<file path="config.mk">
export PLATFORM = ihp-sg13g2
export DESIGN_NAME = nrs_read_scheduler
export DESIGN_NICKNAME = d
export VERILOG_FILES = /design/src/rtl/nrs_sched_pkg.sv /design/src/rtl/nrs_rr_arb2.sv /design/src/rtl/nrs_read_scheduler.sv
export SDC_FILE = /design/constraint.sdc
export NUM_CORES = 1
export LEC_CHECK = 0
export BUFFER_PORTS_ARGS = -buffer_cell sg13g2_buf_4
export CAP_MARGIN = 5
export CORE_MARGIN = 22
export CORE_UTILIZATION = 50
export CTS_BUF_LIST = sg13g2_buf_2 sg13g2_buf_4 sg13g2_buf_8
export DETAILED_ROUTE_END_ITERATION = 8
export GPL_TIMING_DRIVEN = 0
export PLACE_DENSITY = 0.79
export SYNTH_ARGS = -nofsm -noshare
export SYNTH_HDL_FRONTEND = slang
export SYNTH_SLANG_ARGS = --single-unit
</file>
<file path="constraint.sdc">
create_clock -name clk -period 1.3 [get_ports clk]
set_input_delay 0.065 -clock clk [delete_from_list [all_inputs] [get_ports clk]]
set_output_delay 0.065 -clock clk [all_outputs]
set_load 0.03 [all_outputs]
</file>
<file path="src/rtl/nrs_sched_pkg.sv">
// Shared definitions for the NRS read-port scheduler: FSM states, requester IDs
// and the default buffer depth.
package nrs_sched_pkg;

    localparam int DEFAULT_DEPTH = 16;

    localparam int REQ_EST  = 0;
    localparam int REQ_FINE = 1;

    typedef enum logic [2:0] {
        WAIT_RDY,
        ARB,
        BURST,
        ACK,
        WAIT_LOW
    } state_t;

endpackage

</file>
<file path="src/rtl/nrs_rr_arb2.sv">
// Two-way round-robin arbiter. ptr=0 favours requester 0 (EST); after every
// advanced grant the pointer moves to the side that did not win.
module nrs_rr_arb2 (
    input  logic       clk,
    input  logic       rst,
    input  logic [1:0] req,
    input  logic       advance,
    output logic [1:0] gnt
);

    logic ptr;

    always_comb begin
        gnt = req;
        if (req[0] && req[1]) begin
            gnt = ptr ? 2'b10 : 2'b01;
        end
    end

    // A win by side 0 favours side 1 next time, and vice versa
    always_ff @(posedge clk or negedge rst) begin
        if (!rst) begin
            ptr <= 1'b0;
        end else if (advance && (gnt != 2'b00)) begin
            ptr <= gnt[0];
        end
    end

endmodule

</file>
<file path="src/rtl/nrs_read_scheduler.sv">
// Shares the NRS register read port between EST and FINE: arbitrates burst
// requests, issues wrapping read addresses, routes data and releases buffers.
module nrs_read_scheduler
    import nrs_sched_pkg::*;
#(
    parameter int DEPTH = DEFAULT_DEPTH,
    parameter int LINES = $clog2(DEPTH),
    parameter int LEN_W = LINES + 1
) (
    input  logic             clk,
    input  logic             rst,
    input  logic             gen_ready,
    input  logic             req_est,
    input  logic [LINES-1:0] base_est,
    input  logic [LEN_W-1:0] len_est,
    input  logic             est_release,
    input  logic             req_fine,
    input  logic [LINES-1:0] base_fine,
    input  logic [LEN_W-1:0] len_fine,
    input  logic             nrs_r,
    input  logic             nrs_i,
    output logic [LINES-1:0] rd_addr,
    output logic             gnt_est,
    output logic             gnt_fine,
    output logic             rej_est,
    output logic             rej_fine,
    output logic             dout_r,
    output logic             dout_i,
    output logic             vld_est,
    output logic             vld_fine,
    output logic             dout_last,
    output logic             est_ack,
    output logic             err
);

    state_t           state;
    logic [LINES-1:0] addr_ptr;
    logic [LEN_W-1:0] remaining;
    logic             side;
    logic             rd_act;
    logic             rd_last;
    logic             pending;

    logic             bad_est;
    logic             bad_fine;
    logic             eval;
    logic [1:0]       arb_req;
    logic [1:0]       arb_gnt;

    // A request still high in the cycle its reject is shown is the same request,
    // so it is masked to avoid rejecting it twice.
    always_comb begin
        bad_est  = req_est && !rej_est &&
                   ((len_est == '0) || (len_est > LEN_W'(DEPTH)));
        bad_fine = req_fine && !rej_fine &&
                   ((len_fine == '0) || (len_fine > LEN_W'(DEPTH)));
        eval     = (state == ARB) && gen_ready && !(est_release || pending);
        arb_req  = 2'b00;
        if (eval) begin
            arb_req[REQ_EST]  = req_est && !rej_est && !bad_est;
            arb_req[REQ_FINE] = req_fine && !rej_fine && !bad_fine;
        end
    end

    nrs_rr_arb2 u_arb (
        .clk     (clk),
        .rst     (rst),
        .req     (arb_req),
        .advance (eval),
        .gnt     (arb_gnt)
    );

    always_ff @(posedge clk or negedge rst) begin
        if (!rst) begin
            state     <= WAIT_RDY;
            addr_ptr  <= '0;
            remaining <= '0;
            side      <= 1'b0;
            rd_act    <= 1'b0;
            rd_last   <= 1'b0;
            pending   <= 1'b0;
            rd_addr   <= '0;
            gnt_est   <= 1'b0;
            gnt_fine  <= 1'b0;
            rej_est   <= 1'b0;
            rej_fine  <= 1'b0;
            dout_r    <= 1'b0;
            dout_i    <= 1'b0;
            vld_est   <= 1'b0;
            vld_fine  <= 1'b0;
            dout_last <= 1'b0;
            est_ack   <= 1'b0;
            err       <= 1'b0;
        end else begin
            gnt_est   <= 1'b0;
            gnt_fine  <= 1'b0;
            rej_est   <= 1'b0;
            rej_fine  <= 1'b0;
            vld_est   <= 1'b0;
            vld_fine  <= 1'b0;
            dout_last <= 1'b0;
            est_ack   <= 1'b0;
            case (state)
                WAIT_RDY: begin
                    if (gen_ready) state <= ARB;
                end
                ARB: begin
                    if (!gen_ready) begin
                        state   <= WAIT_RDY;
                        pending <= 1'b0;
                    end else if (est_release || pending) begin
                        est_ack <= 1'b1;
                        pending <= 1'b0;
                        state   <= ACK;
                    end else begin
                        rej_est  <= bad_est;
                        rej_fine <= bad_fine;
                        if (arb_gnt != 2'b00) begin
                            gnt_est   <= arb_gnt[REQ_EST];
                            gnt_fine  <= arb_gnt[REQ_FINE];
                            side      <= arb_gnt[REQ_FINE];
                            addr_ptr  <= arb_gnt[REQ_FINE] ? base_fine : base_est;
                            remaining <= arb_gnt[REQ_FINE] ? len_fine : len_est;
                            state     <= BURST;
                        end
                    end
                end
                BURST: begin
                    // Losing the buffer kills the burst, including the beat in flight
                    if (!gen_ready) begin
                        err     <= 1'b1;
                        rd_act  <= 1'b0;
                        pending <= 1'b0;
                        state   <= WAIT_RDY;
                    end else begin
                        if (est_release) pending <= 1'b1;
                        if (rd_act) begin
                            dout_r    <= nrs_r;
                            dout_i    <= nrs_i;
                            vld_est   <= (side == 1'(REQ_EST));
                            vld_fine  <= (side == 1'(REQ_FINE));
                            dout_last <= rd_last;
                        end
                        if (remaining != '0) begin
                            rd_addr   <= addr_ptr;
                            addr_ptr  <= addr_ptr + LINES'(1);
                            remaining <= remaining - LEN_W'(1);
                            rd_act    <= 1'b1;
                            rd_last   <= (remaining == LEN_W'(1));
                        end else begin
                            rd_act <= 1'b0;
                            state  <= ARB;
                        end
                    end
                end
                ACK: begin
                    state <= WAIT_LOW;
                end
                WAIT_LOW: begin
                    if (!gen_ready) state <= WAIT_RDY;
                end
                default: begin
                    state <= WAIT_RDY;
                end
            endcase
        end
    end

endmodule

</file>
== Word level (Yosys, flattened, before mapping) ==
Cells that the tools add are included.
Word-level totals
  output and inout port bits: 15
  word-level logic and storage cells: 132
  flip-flop bits (word level): 32
  input port bits: 26
Cells by class
  order comparisons: 2
  reduce and logical (&&, ||, !) cells: 31
  equal/unequal tests: 16
  add/sub/neg operators: 2
  bitwise operators: 3
  muxes and demuxes: 58
Operators with widths (count)
  $mux W1: 32
  $mux W5: 6
  $mux W4: 6
  $mux W3: 7
  $pmux W3 S5: 1
  $ne A2 B2 Y1 const B: 6
  $gt A5 B5 Y1 const B: 2
  $logic_and A1 B1 Y1: 10
  $logic_not A5 Y1: 2
  $pmux W5 S2: 1
  $reduce_and A3 Y1: 3
  $pmux W4 S2: 1
  $reduce_and A4 Y1: 2
  $eq A3 B2 Y1 const B: 2
  $mux W2: 3
  $ne A3 B3 Y1 const B: 2
  $reduce_and A6 Y1: 1
  $eq A5 B1 Y1 const B: 1
  $logic_not A1 Y1: 5
  $reduce_bool A5 Y1: 1
  $sub A5 B1 Y5 const B: 1
  $add A4 B1 Y4 const B: 1
  $ne A4 B2 Y1 const B: 1
  $reduce_bool A2 Y1: 2
  9 further kinds: 13

== Depth between registers and ports, before layout ==
Gate-level depths: netlist of run 1.
  word-level depth: 13
  mapped depth: 9
  gate-level depth less buffers: 7

== Cells and area by module ==
Synthesis of run 1 repeated with hierarchy kept, for this count alone.
Second synthesis, totals
  cells, all modules: 176
  area, all modules: 2988.1 µm²
By module, submodules not included
  nrs_read_scheduler: sequential area each 1518.7 µm², times used 1, area an instance 2879.3 µm², cells each 168
  nrs_rr_arb2: sequential area each 49.0 µm², times used 1, area an instance 108.9 µm², cells each 8

== Worst setup path after synthesis of run 1 ==
No wires, ideal clock.
  path type: reg-to-reg
  from: reg remaining[0]
  to: reg addr_ptr[2]
  library setup time: 0.140 ns
  period minus slack after synthesis: 1.195 ns
  stages on the path, launching flop included: 9
  path slack: 0.105 ns
  buffers on the path: 3
  data arrival time: 1.055 ns
  data required time: 1.160 ns
  cell sequence: dfrbpq_1 -> or4_1 -> nand2b_1 -> nand3_1 -> buf_4 -> nand3_1 -> buf_8 -> buf_8 -> a221oi_1
Between the ends
  word-level cells in the longest chain between the ends: 3
Ends and longest elaborated chain
  start: declaration: RTL line nrs_read_scheduler.sv:38  | logic [LEN_W-1:0] remaining;
  start signal: assignment: RTL line nrs_read_scheduler.sv:123  | remaining <= arb_gnt[REQ_FINE] ? len_fine : len_est;
  start signal: assignment: RTL line nrs_read_scheduler.sv:147  | remaining <= remaining - LEN_W'(1);
  $reduce_bool A5 Y1: RTL line nrs_read_scheduler.sv:144  | if (remaining != '0) begin
  $ne A2 B2 Y1 (no source line)
  $reduce_and A6 Y1 (no source line)
  end signal: assignment: RTL line nrs_read_scheduler.sv:122  | addr_ptr <= arb_gnt[REQ_FINE] ? base_fine : base_est;
  end signal: assignment: RTL line nrs_read_scheduler.sv:146  | addr_ptr <= addr_ptr + LINES'(1);
  end: declaration: RTL line nrs_read_scheduler.sv:37  | logic [LINES-1:0] addr_ptr;
No other way between the ends.
A chain may end at the register's enable or synchronous reset.

== Worst setup path after layout of run 1 ==
  from: reg state[1]
  to: reg remaining[0]
Between the ends
  word-level cells in the longest chain between the ends: 11
  elaborated cells on any way between the ends: 20
Ends and longest elaborated chain
  start: declaration: RTL line nrs_read_scheduler.sv:36  | state_t state;
  start signal: assignment: RTL line nrs_read_scheduler.sv:75  | state <= WAIT_RDY;
  start signal: assignment: RTL line nrs_read_scheduler.sv:105  | if (gen_ready) state <= ARB;
  start signal: assignment: RTL line nrs_read_scheduler.sv:109  | state <= WAIT_RDY;
  $eq A3 B1 Y1: RTL line nrs_read_scheduler.sv:57, nrs_read_scheduler.sv:103
  $logic_and A1 B1 Y1 (2 in a row): RTL line nrs_read_scheduler.sv:57  | eval = (state == ARB) && gen_ready && !(est_release || pending);
  $mux W2: RTL line nrs_read_scheduler.sv:59  | if (eval) begin
  $logic_and A1 B1 Y1: RTL line nrs_rr_arb2.sv:15  | if (req[0] && req[1]) begin
  $mux W2: RTL line nrs_rr_arb2.sv:15
  $mux W5: RTL line nrs_read_scheduler.sv:123
  $mux W5: RTL line nrs_read_scheduler.sv:118  | if (arb_gnt != 2'b00) begin
  $mux W5: RTL line nrs_read_scheduler.sv:111  | end else if (est_release || pending) begin
  $mux W5: RTL line nrs_read_scheduler.sv:108  | if (!gen_ready) begin
  $pmux W5 S2: RTL line nrs_read_scheduler.sv:103  | case (state)
Parallel ways exist; a longest one is shown, timed or not. The select of a mux whose other input is x is not followed.

==> qor.yml, run 1 <==
cells_and_area:
  n_fill_cell: 270
  post_route_cells_drive_above_1_share: 0.319
  syn_to_final_growth_pct: 33.0
  area_used_by_multi_input_combinational_logic_mm2: 0.00135
  final_common_cell: "sg13g2_buf_4"
  reg_area_mm2: 0.00157
  final_cell_mix: "sg13g2_buf_4 (51), sg13g2_dfrbpq_1 (28), sg13g2_buf_1 (25), sg13g2_o21ai_1 (16), sg13g2_nand3_1 (11)"
  antenna_cells_inserted: 0
  final_net_count: 276
cts:
  cts_root_buffer: "sg13g2_buf_4"
  cts_max_path_buffers: 2
  cts.sink_count: 32
  insertion_delay_to_the_later_sink_of_the_worst_skew_pair_ns: 0.22
  htree_levels: 3
  clock_tree_from_tritoncts: "built"
  cts_made_buffers: 9
  holdBufCountCts: 0
  clk_slew_on_worst_s_h_paths_ns: 0.04
logic_synthesis:
  syn_area_mm2: 0.00304
  synthDominantAreaCellType: "sg13g2_dfrbpq_1"
  syn-num-nets: 198
  synth_cell_types: 30
  postSynthAreaPerCell_um2: 17.7
  synthCells: 172
  synth_seq_cells: 32
  ys_top_cells_by_area: "sg13g2_dfrbpq_1 (52%), sg13g2_o21ai_1 (4.8%), sg13g2_mux2_1 (4.2%)"
  synthDominantCellAreaShare: 0.515
  yosys_warnings: 1
  yosysSeqAreaShare: 0.515
floorplanning:
  die-area_mm2: 0.0149
  die_height_um: 122
  rows: 20
  die_x_um: 122
  start_util: 0.518
  floorplan.core_area_mm2: 0.00588
  pin_count: 41
  tapcell.inserted: 0
routing:
  route.antenna.remaining_nets: 0
  num_vias: 1583
  drt-wirelength-per-cell_um: 28.3
  drt_drc_violations_left: 0
  avgViaCountPerCell: 6.38
  drt-pass1-iter-count: 4
  initialDrtViolationCount: 87
  wl_um: 7020
power_and_ir_drop:
  power_switching_uw: 857
  share_seq_of_total_power: 0.564
  leakage_uw: 0.147
  sw_frac_of_total: 0.253
  p_per_area_mw_per_mm2: 837
  design_power_total_uw: 3390
  vdd_drop_max_uv: 10400
  internal_uw: 2530
  combinationalPowerShare: 0.298
  p_clk_frac: 0.137
global_routing:
  grtUsageTotal: 0.0702
  pin_count_of_the_biggest_net_entering_global_routing: 9
  grt_pass1_wl_um: 10900
  sum_of_overflow_across_all_layers_after_global_routing: 0
  first_global_vias: 1589
  initial_antenna_violation_count: 0
critical_path:
  crit_fanout: 6
  timing.critical_path.slowest_cell_delay_ns: 0.21
  worstPathCellList: "nand2b_2, nor4_2, and2_2, buf_8, nand2_2, a221oi_1, mux2_1"
  req_time_crit_path_ns: 1.40
  critPathBufInv: 1
  criticalPathCategory: "reg -> reg"
  crit_path_end_kind: "flip-flop"
  crit_path_top_delay_cell: "sg13g2_dfrbpq_2"
  kind_of_start_point_of_the_critical_path: "flip-flop"
  cp_top_delay_family: "simple AND/OR/NAND/NOR gates"
  cp.arrival_ns: 1.42
place:
  port_buffers: 40
  gp_congestion: 0.572
  dp_worst_setup_slack_ns: -0.432
  place_hpwl_um: 5180
outcome:
  status: "complete, but fails checks"
  failed_checks: "setup timing"
sta:
  post-route-min-period_ns: 1.32
  hold_violations: 0
  fanout_violations: 0
  finalSetupViolCount: 4
  skew_ns: 0.00583
  maxSlewViolCount: 0
  rsz0062_at_grt: "true"
  achievable-frequency_ghz: 0.757
  worst_tran_pin_value_ns: 0.236
  maxSlewHeadroom: 0.906
  setup_slack_ns: -0.0202
  final.period_utilization: 1.02
worst_hold_path:
  min_path_type: "in -> reg"
run:
  max_cap_viol_count: 0
==> kinds of logic after synthesis <==
family / synth area share
multiplexers: 0.0417
AO/OA/AOI/OAI: 0.132
flip-flops: 0.515
XOR/XNOR: 0.00954
buffers and inverters: 0.0507
AND/OR/NAND/NOR: 0.251
==> registers in the layout, indices dropped and copies added, names as in the netlist, 3 cells and up <==
signal and cells:
remaining 5, addr_ptr 4, rd_addr 4, state 3
==> worst reg2reg max path, delay by kind of cell, from the launching register on <==
family                 cells  stage delay (ns)
AOI/OAI and AO/OA          1             0.20
buffers and inverters      1             0.08
DFF                        1             0.21
muxes                      1             0.13
and+or+nand+nor            4             0.58
==> routing by layer <==
layer / vias up / wire, um / GRT usage
Metal2: 708 / 3440 / 0.183
Metal1: 779 / - / -
Metal5: - / 0 / 0
Metal4: 0 / 663 / 0.00794
Metal3: 96 / 2910 / 0.102
==> final timing paths <==
path | end | slack, ns | startpoint | depth (start not counted)
max in group asynchronous | gnt_fine | 0.61 | rst | 4
setup reg to reg | remaining[0] | -0.02 | state[1] | 7
setup / recovery | remaining[0] | -0.02 | state[1] | 7
hold reg to reg | vld_est | 0.26 | side | 1
hold / removal | err | 0.04 | gen_ready | 2
min in group asynchronous | remaining[4] | 0.16 | rst | 2
==> what timing repair did <==
| action | 4_1_cts | 5_1_grt |
|---|---|---|
| gates resized for setup | 19 | 6 |
| hold endpoints to repair | 0 | 0 |
| setup buffers | 18 | 3 |
| cloned | 0 | 0 |
| pin swaps | 7 | 5 |
| setup endpoints to repair | 11 | 10 |
==> synth_stat cells <==
library cell and count:
sg13g2_a21o_1 8, sg13g2_a21oi_1 11, sg13g2_a221oi_1 3, sg13g2_a22oi_1 1, sg13g2_and2_1 11, sg13g2_buf_1 2, sg13g2_buf_2 1, sg13g2_buf_4 1
sg13g2_buf_8 3, sg13g2_dfrbpq_1 32, sg13g2_inv_1 7, sg13g2_inv_2 1, sg13g2_mux2_1 7, sg13g2_nand2_1 10, sg13g2_nand2_2 3, sg13g2_nand2b_1 8
sg13g2_nand2b_2 2, sg13g2_nand3_1 11, sg13g2_nand3b_1 7, sg13g2_nand4_1 1, sg13g2_nor2_1 8, sg13g2_nor2b_1 2, sg13g2_nor2b_2 2, sg13g2_nor3_1 3
sg13g2_nor4_1 2, sg13g2_nor4_2 3, sg13g2_o21ai_1 16, sg13g2_or2_1 3, sg13g2_or4_1 1, sg13g2_xnor2_1 2
==> layout make-up <==
type	count	share of cell area
Multi-Input combinational cell	125	0.333
Timing Repair Buffer	70	0.219
Clock buffer	9	0.0323
Buffer	4	0.0152
Inverter	8	0.0112
Sequential cell	32	0.389
==> per-stage QoR <==
stage               setup TNS (ns)   util  hold slack (ns)  cell area [um2]  cells
global placement           -0.0599  0.616            0.248             3620    212
global route                -0.657  0.689           0.0231             4050    248
detailed placement           -2.56  0.630            0.251             3700    223
finish                     -0.0446  0.689           0.0427             4050    248
CTS                              0  0.685           0.0290             4030    249
floorplan                        0      -            0.147             3040    172
==> power groups by stage <==
stage / combinational [uW] / clock, uW / sequential (uW)
6_report: 1010 / 466 / 1910
3_5_place_dp: 878 / 0 / 1930
2_1_floorplan: 485 / 0 / 1970
4_1_cts: 973 / 473 / 1910
5_1_grt: 1090 / 512 / 1940
3_3_place_gp: 828 / 0 / 1900
No activity file was read; power rests on OpenSTA's default activity.
==> run 2, diff against run 1 <==
--- a/config.mk
+++ b/config.mk
@@ -5,14 +5,15 @@
 export SDC_FILE = /design/constraint.sdc
 export NUM_CORES = 1
 export LEC_CHECK = 0
+export ABC_AREA = 1
 export BUFFER_PORTS_ARGS = -buffer_cell sg13g2_buf_4
 export CAP_MARGIN = 5
-export CORE_MARGIN = 22
+export CORE_MARGIN = 35
 export CORE_UTILIZATION = 50
 export CTS_BUF_LIST = sg13g2_buf_2 sg13g2_buf_4 sg13g2_buf_8
 export DETAILED_ROUTE_END_ITERATION = 8
 export GPL_TIMING_DRIVEN = 0
-export PLACE_DENSITY = 0.79
+export PLACE_DENSITY = 0.78
 export SYNTH_ARGS = -nofsm -noshare
 export SYNTH_HDL_FRONTEND = slang
 export SYNTH_SLANG_ARGS = --single-unit
==> qor.yml, run 2 <==
outcome:
  status: "completed"
cells_and_area:
  reg_top3: "remaining x5, addr_ptr x4, rd_addr x4"
  final_cell_mix: "sg13g2_buf_4 (51), sg13g2_nand3_1 (28), sg13g2_dfrbpq_1 (27), sg13g2_inv_1 (24), sg13g2_buf_1 (23)"
  post_route_cells_drive_above_1_share: 0.327  # +0.00892
  antenna_cells_inserted: 0  # unchanged
  max_flop_register: "remaining"
  syn_to_final_growth_pct: 33.2
  final_net_count: 312  # +13%
  final_common_cell: "sg13g2_buf_4"
  largest_register_ffs: 5  # unchanged
logic_synthesis:
  yosysMostFrequentCell: "sg13g2_dfrbpq_1"
  synth_seq_cells: 32  # unchanged
  ys_top_cells_by_area: "sg13g2_dfrbpq_1 (50%), sg13g2_nand3_1 (8.1%), sg13g2_nand2_1 (5.8%)"
  postSynth.topFlopCell: "sg13g2_dfrbpq_1"
  synth_cell_types: 25  # -17%
  synthCells: 206  # +20%
  synthDominantAreaCellType: "sg13g2_dfrbpq_1"
  syn_area_mm2: 0.00312  # +2.4%
  postSynthAreaPerCell_um2: 15.1  # -14%
  yosysSeqAreaShare: 0.503  # -0.0123
  yosys_warnings: 1  # unchanged
  synth_common_cells: "sg13g2_dfrbpq_1 (32), sg13g2_nand3_1 (28), sg13g2_inv_1 (25), sg13g2_nand2_1 (25), sg13g2_nor2_1 (23)"
  synthDominantCellAreaShare: 0.503  # -0.0123
  syn-num-nets: 232  # +17%
global_routing:
  first_global_vias: 1592  # +0.19%
  grtUsageTotal: 0.0396  # -0.0306
  sum_of_overflow_across_all_layers_after_global_routing: 0  # unchanged
  pin_count_of_the_biggest_net_entering_global_routing: 9  # unchanged
  grt_pass1_wl_um: 9600  # -12%
  initial_antenna_violation_count: 0  # unchanged
power_and_ir_drop:
  vdd_drop_max_uv: 6150  # -41%
  p_per_area_mw_per_mm2: 884  # +5.6%
  leakage_uw: 0.142  # -3.9%
critical_path:
  req_time_crit_path_ns: 1.41  # about the same
  kind_of_start_point_of_the_critical_path: "flip-flop"
  crit_fanout: 8  # +2
  crit_path_end_kind: "flip-flop"
  cp.arrival_ns: 1.40  # -0.02 ns
  criticalPathCategory: "reg -> reg"
floorplanning:
  die-area_mm2: 0.0222  # +49%
  floorplan.core_area_mm2: 0.00595  # +1.2%
  die_x_um: 149  # +22%
  die_height_um: 149  # +22%
  rows: 20  # unchanged
  tapcell.inserted: 0  # unchanged
  pin_count: 41  # unchanged
  start_util: 0.524  # +0.00619
worst_hold_path:
  min_path_type: "in -> reg"
cts:
  cts.sink_count: 32  # unchanged
  cts_root_buffer: "sg13g2_buf_4"
  insertion_delay_to_the_later_sink_of_the_worst_skew_pair_ns: 0.22  # about the same
  clk_slew_on_worst_s_h_paths_ns: 0.04  # about the same
  htree_levels: 3  # unchanged
  clock_tree_from_tritoncts: "built"
  cts_max_path_buffers: 2  # unchanged
  cts_made_buffers: 9  # unchanged
routing:
  drt_drc_violations_left: 0  # unchanged
  wl_metal3_um: 3000  # +3.0%
  drt-pass1-iter-count: 4  # unchanged
  route.antenna.remaining_nets: 0  # unchanged
  initialDrtViolationCount: 98  # +13%
  num_vias: 1555  # -1.8%
  drt-wirelength-per-cell_um: 23.3  # -18%
  wl_metal4_um: 157  # -76%
  wl_um: 6610  # -5.8%
  avgViaCountPerCell: 5.48  # -14%
  metal2Wirelength_um: 3450  # +0.32%
run:
  max_cap_viol_count: 0  # unchanged
sta:
  final.period_utilization: 0.992  # -0.0236
  rsz0062_at_grt: "true"
  fin_worst_hold_slack_ns: 0.0242  # -0.0185 ns
  maxSlewViolCount: 0  # unchanged
  worst_tran_pin_value_ns: 0.238  # +0.00176 ns
  post-route-min-period_ns: 1.29  # -0.0307 ns
  maxSlewHeadroom: 0.905  # about the same
  hold_violations: 0  # unchanged
  achievable-frequency_ghz: 0.776  # +2.4%
  skew_ns: 0.00469  # -0.00114 ns
  fanout_violations: 0  # unchanged
  finalSetupViolCount: 0  # -4
  timing.setup.tns_ns: 0  # +0.0446 ns
place:
  gp_congestion: 0.510  # -11%
  place_hpwl_um: 5190  # about the same
  port_buffers: 40  # unchanged
==> run 2: worst paths after layout <==
| check | from | end | slack, ns | cells after the start |
|---|---|---|---|---|
| min in group asynchronous | rst | vld_est | 0.03 | 1 |
| max in group asynchronous | rst | side | 0.73 | 3 |
| max | state[1] | remaining[3] | 0.01 | 12 |
| min reg2reg | side | vld_est | 0.26 | 1 |
| max reg2reg | state[1] | remaining[3] | 0.01 | 12 |
| min | gen_ready | err | 0.02 | 2 |
==> run 2: metal layers <==
metal	global-route usage	share of wire	up-vias
Metal1	-	-	843
Metal2	0.0944	0.52	681
Metal3	0.0667	0.45	31
Metal4	0	0.024	0
Metal5	0	0	-
==> run 2: power breakdown <==
group	internal, uW	switching (uW)	total, uW
Combinational	586	618	1200
Clock	252	214	466
Sequential	1820	175	2000
Total	2660	1010	3670
==> run 2: worst max-delay path: stages, from the launching register on <==
cell	delay, ns
sg13g2_dfrbpq_2	0.20
sg13g2_nor3_2	0.12
sg13g2_nand3_1	0.13
sg13g2_buf_2	0.11
sg13g2_nor2b_2	0.08
sg13g2_inv_2	0.05
sg13g2_nor2_2	0.07
sg13g2_buf_2	0.10
sg13g2_buf_8	0.08
sg13g2_nand3_1	0.10
sg13g2_nand3_1	0.06
sg13g2_nand2_1	0.05
sg13g2_nand2_1	0.03
==> run 2: final cells by class <==
class | count | area [um2]
plain buffers | 4 | 54.4
inverters | 29 | 174
fillers | 295 | 1800
flip-flops and latches | 32 | 1580
clock buffers | 9 | 131
multi-input cells | 141 | 1350
repair buffers | 69 | 867
==> run 2: what timing repair did <==
item                                    CTS  global route
endpoints found under the setup margin   12            14
pin swaps                                 7            11
resized for setup                        15            14
hold buffers                              0             0
setup buffers                            10             8
==> run 2: stage by stage <==
stage | util | setup slack [ns] | total power (uW) | area (um2) | cells
after global placement | 0.621 | -0.0445 | 3020 | 3700 | 246
after detailed placement | 0.635 | -0.360 | 3080 | 3780 | 257
after global routing | 0.698 | -0.0789 | 3850 | 4150 | 284
after CTS | 0.677 | 0.0000288 | 3610 | 4030 | 276
final | 0.698 | 0.0106 | 3670 | 4150 | 284
after floorplan | - | 0.157 | 2690 | 3120 | 206
==> run 2: cells by family (layout without fill, tap and decap cells) <==
| family | after synthesis | count (layout) | share of synthesized area |
|---|---|---|---|
| xor gates and xnor gates | 4 | 4 | 0.0186 |
| DFF | 32 | 32 | 0.503 |
| AOI/OAI and AO/OA | 22 | 22 | 0.0652 |
| buffers and inverters | 33 | 111 | 0.0704 |
| and+or+nand+nor | 109 | 109 | 0.308 |
| muxes | 6 | 6 | 0.0349 |
==> run 3, diff against run 2 <==
--- a/config.mk
+++ b/config.mk
@@ -5,7 +5,6 @@
 export SDC_FILE = /design/constraint.sdc
 export NUM_CORES = 1
 export LEC_CHECK = 0
-export ABC_AREA = 1
 export BUFFER_PORTS_ARGS = -buffer_cell sg13g2_buf_4
 export CAP_MARGIN = 5
 export CORE_MARGIN = 35
@@ -13,7 +12,7 @@
 export CTS_BUF_LIST = sg13g2_buf_2 sg13g2_buf_4 sg13g2_buf_8
 export DETAILED_ROUTE_END_ITERATION = 8
 export GPL_TIMING_DRIVEN = 0
-export PLACE_DENSITY = 0.78
+export PLACE_DENSITY = 0.79
 export SYNTH_ARGS = -nofsm -noshare
 export SYNTH_HDL_FRONTEND = slang
 export SYNTH_SLANG_ARGS = --single-unit
==> qor.yml, run 3 (synthesis gave the netlist of run 1 again) <==
critical_path:
  kind_of_start_point_of_the_critical_path: "flip-flop"
  worst_setup_path_endpoint: "addr_ptr[3]"
  criticalPathCategory: "reg -> reg"
  cp_top_delay_family: "simple AND/OR/NAND/NOR gates"
  crit_fanout: 8  # unchanged
  crit_path_end_kind: "flip-flop"
  ff2ff_path_depth: 10  # -2
  req_time_crit_path_ns: 1.37  # -0.04 ns
  r2r_slack_ns: -0.06  # -0.07 ns
  reg2reg_from: "state[1]"
  regToRegEndpoint: "addr_ptr[3]"
  cp.depth: 10  # -2
  crit_path_top_delay_cell: "sg13g2_nor4_2"
  timing.critical_path.slowest_cell_delay_ns: 0.23  # +0.03 ns
  worstSetupStartpoint: "state[1]"
  worstPathCellList: "nand2b_2, nor4_2, nand2_2, buf_8, nand3_1, buf_8, buf_16, buf_16, a21oi_2, a221oi_1"
  critPathBufInv: 4  # unchanged
  cp.arrival_ns: 1.43  # +0.03 ns
global_routing:
  sum_of_overflow_across_all_layers_after_global_routing: 0  # unchanged
  grt_use_metal3: 0.0761  # +0.00937
  grt_most_used_layer: "Metal2"
  grt_pass1_wl_um: 10900  # +13%
  first_global_vias: 1595  # +0.19%
  grtUsageTotal: 0.0451  # +0.00552
  initial_antenna_violation_count: 0  # unchanged
  pin_count_of_the_biggest_net_entering_global_routing: 9  # unchanged
  use_metal2: 0.107  # +0.0130
  groute.layer.metal4.usage: 0  # unchanged
cts:
  clk_slew_on_worst_s_h_paths_ns: 0.04  # about the same
  cts_made_buffers: 9  # unchanged
  cts_max_path_buffers: 2  # unchanged
  clock_tree_from_tritoncts: "built"
  holdBufCountCts: 0  # unchanged
  htree_levels: 3  # unchanged
  cts_root_buffer: "sg13g2_buf_4"
  cts.sink_count: 32  # unchanged
  insertion_delay_to_the_later_sink_of_the_worst_skew_pair_ns: 0.22  # about the same
floorplanning:
  pin_count: 41  # unchanged
  die-area_mm2: 0.0219  # -1.3%
  tapcell.inserted: 0  # unchanged
  die_height_um: 148  # -0.63%
  start_util: 0.545  # +0.0211
  floorplan.core_area_mm2: 0.00558  # -6.2%
  die_x_um: 148  # -0.63%
  rows: 19  # -5.0%
outcome:
  status: "complete, but fails checks"
  failed_checks: "setup timing"
routing:
  drt-pass1-iter-count: 4  # unchanged
  initialDrtViolationCount: 146  # +49%
  avgViaCountPerCell: 6.29  # +15%
  route.antenna.remaining_nets: 0  # unchanged
  num_vias: 1622  # +4.3%
  drt_drc_violations_left: 0  # unchanged
  wl_um: 7610  # +15%
  drt-wirelength-per-cell_um: 29.5  # +27%
sta:
  hold_violations: 0  # unchanged
  finalSetupViolCount: 8  # +8
  maxSlewViolCount: 0  # unchanged
  final.period_utilization: 1.05  # +0.0572
  rsz0062_at_grt: "true"
  post-route-min-period_ns: 1.36  # +0.0744 ns
  achievable-frequency_ghz: 0.733  # -5.5%
  fanout_violations: 0  # unchanged
  maxSlewHeadroom: 0.898  # -0.00685
  worst_tran_pin_value_ns: 0.255  # +0.0172 ns
  setup_slack_ns: -0.0638  # -0.0744 ns
  skew_ns: 0.00640  # +0.00170 ns
cells_and_area:
  reg_top3: "remaining x5, addr_ptr x4, rd_addr x4"
  n_fill_cell: 241  # -18%
  syn_to_final_growth_pct: 38.5
  post_route_cells_drive_above_1_share: 0.318  # -0.00964
  largest_register_ffs: 5  # unchanged
  area_used_by_multi_input_combinational_logic_mm2: 0.00136  # +0.81%
  final_net_count: 286  # -8.3%
  final_common_cell: "sg13g2_buf_4"
  reg_area_mm2: 0.00157  # -0.11%
  final_cell_mix: "sg13g2_buf_4 (50), sg13g2_buf_1 (33), sg13g2_dfrbpq_1 (28), sg13g2_o21ai_1 (16), sg13g2_nand3_1 (11)"
  antenna_cells_inserted: 0  # unchanged
  postLayoutCellArea_mm2: 0.00421  # +1.5%
  max_flop_register: "remaining"
power_and_ir_drop:
  vdd_drop_max_uv: 6000  # -2.4%
  leakage_uw: 0.122  # -14%
  p_per_area_mw_per_mm2: 816  # -7.6%
  design_power_total_uw: 3440  # -6.3%
place:
  place_hpwl_um: 5480  # +5.6%
  port_buffers: 40  # unchanged
  gp_congestion: 0.539  # +5.8%
  dpl-instance-area_mm2: 0.00370  # -2.0%
worst_hold_path:
  min_from: "nrs_r"
  min_path_type: "in -> reg"
run:
  max_cap_viol_count: 0  # unchanged
-- run 3: where the power goes --
| part | total, uW | switching [uW] | internal, uW |
|---|---|---|---|
| sequential | 1910 | 129 | 1780 |
| combinational | 1060 | 517 | 543 |
| clock | 474 | 221 | 252 |
-- run 3: worst min path at each step --
| stage | endpoint | slack, ns | cells after the start |
|---|---|---|---|
| after CTS | rej_est | 0.03 | 3 |
| after floorplan | err | 0.15 | 1 |
| after detailed placement | vld_est | 0.25 | 1 |
| after global placement | vld_est | 0.25 | 1 |
| after global routing | dout_r | 0.02 | 2 |
| final | dout_r | 0.04 | 2 |
-- run 3: worst register-to-register path, stage delays in order, from the launching register on --
cell,delay [ns]
sg13g2_dfrbpq_2,0.20
sg13g2_nand2b_2,0.13
sg13g2_nor4_2,0.23
sg13g2_nand2_2,0.12
sg13g2_buf_8,0.11
sg13g2_nand3_1,0.06
sg13g2_buf_8,0.10
sg13g2_buf_16,0.07
sg13g2_buf_16,0.07
sg13g2_a21oi_2,0.05
sg13g2_a221oi_1,0.09
-- run 3: through the flow --
stage / utilization / std cells / hold slack (ns) / setup slack [ns] / setup TNS (ns)
2_1_floorplan: - / 172 / 0.147 / 0.105 / 0
3_3_place_gp: 0.649 / 212 / 0.248 / -0.0383 / -0.102
3_5_place_dp: 0.663 / 223 / 0.254 / -0.433 / -2.64
4_1_cts: 0.729 / 248 / 0.0327 / -0.00747 / -0.0147
5_1_grt: 0.754 / 258 / 0.0189 / -0.126 / -0.909
6_report: 0.754 / 258 / 0.0388 / -0.0638 / -0.275
-- run 3: layout make-up --
type	instances	share of cell area
timing repair buffer	79	0.236
inverter	8	0.0116
buffer	5	0.0254
clock buffer	9	0.0310
sequential	32	0.374
multi-input combinational	125	0.323
-- run 3: layer usage --
metal   up-vias  wire (um)
Metal5        -          0
Metal4        0        472
Metal3       82       3440
Metal2      739       3700
Metal1      801          -
-- run 3: timing repair --
action / 4_1_cts / 5_1_grt
pin swaps: 5 / 9
setup buffers: 18 / 12
endpoints found under the setup margin: 10 / 12
resized for setup: 22 / 12
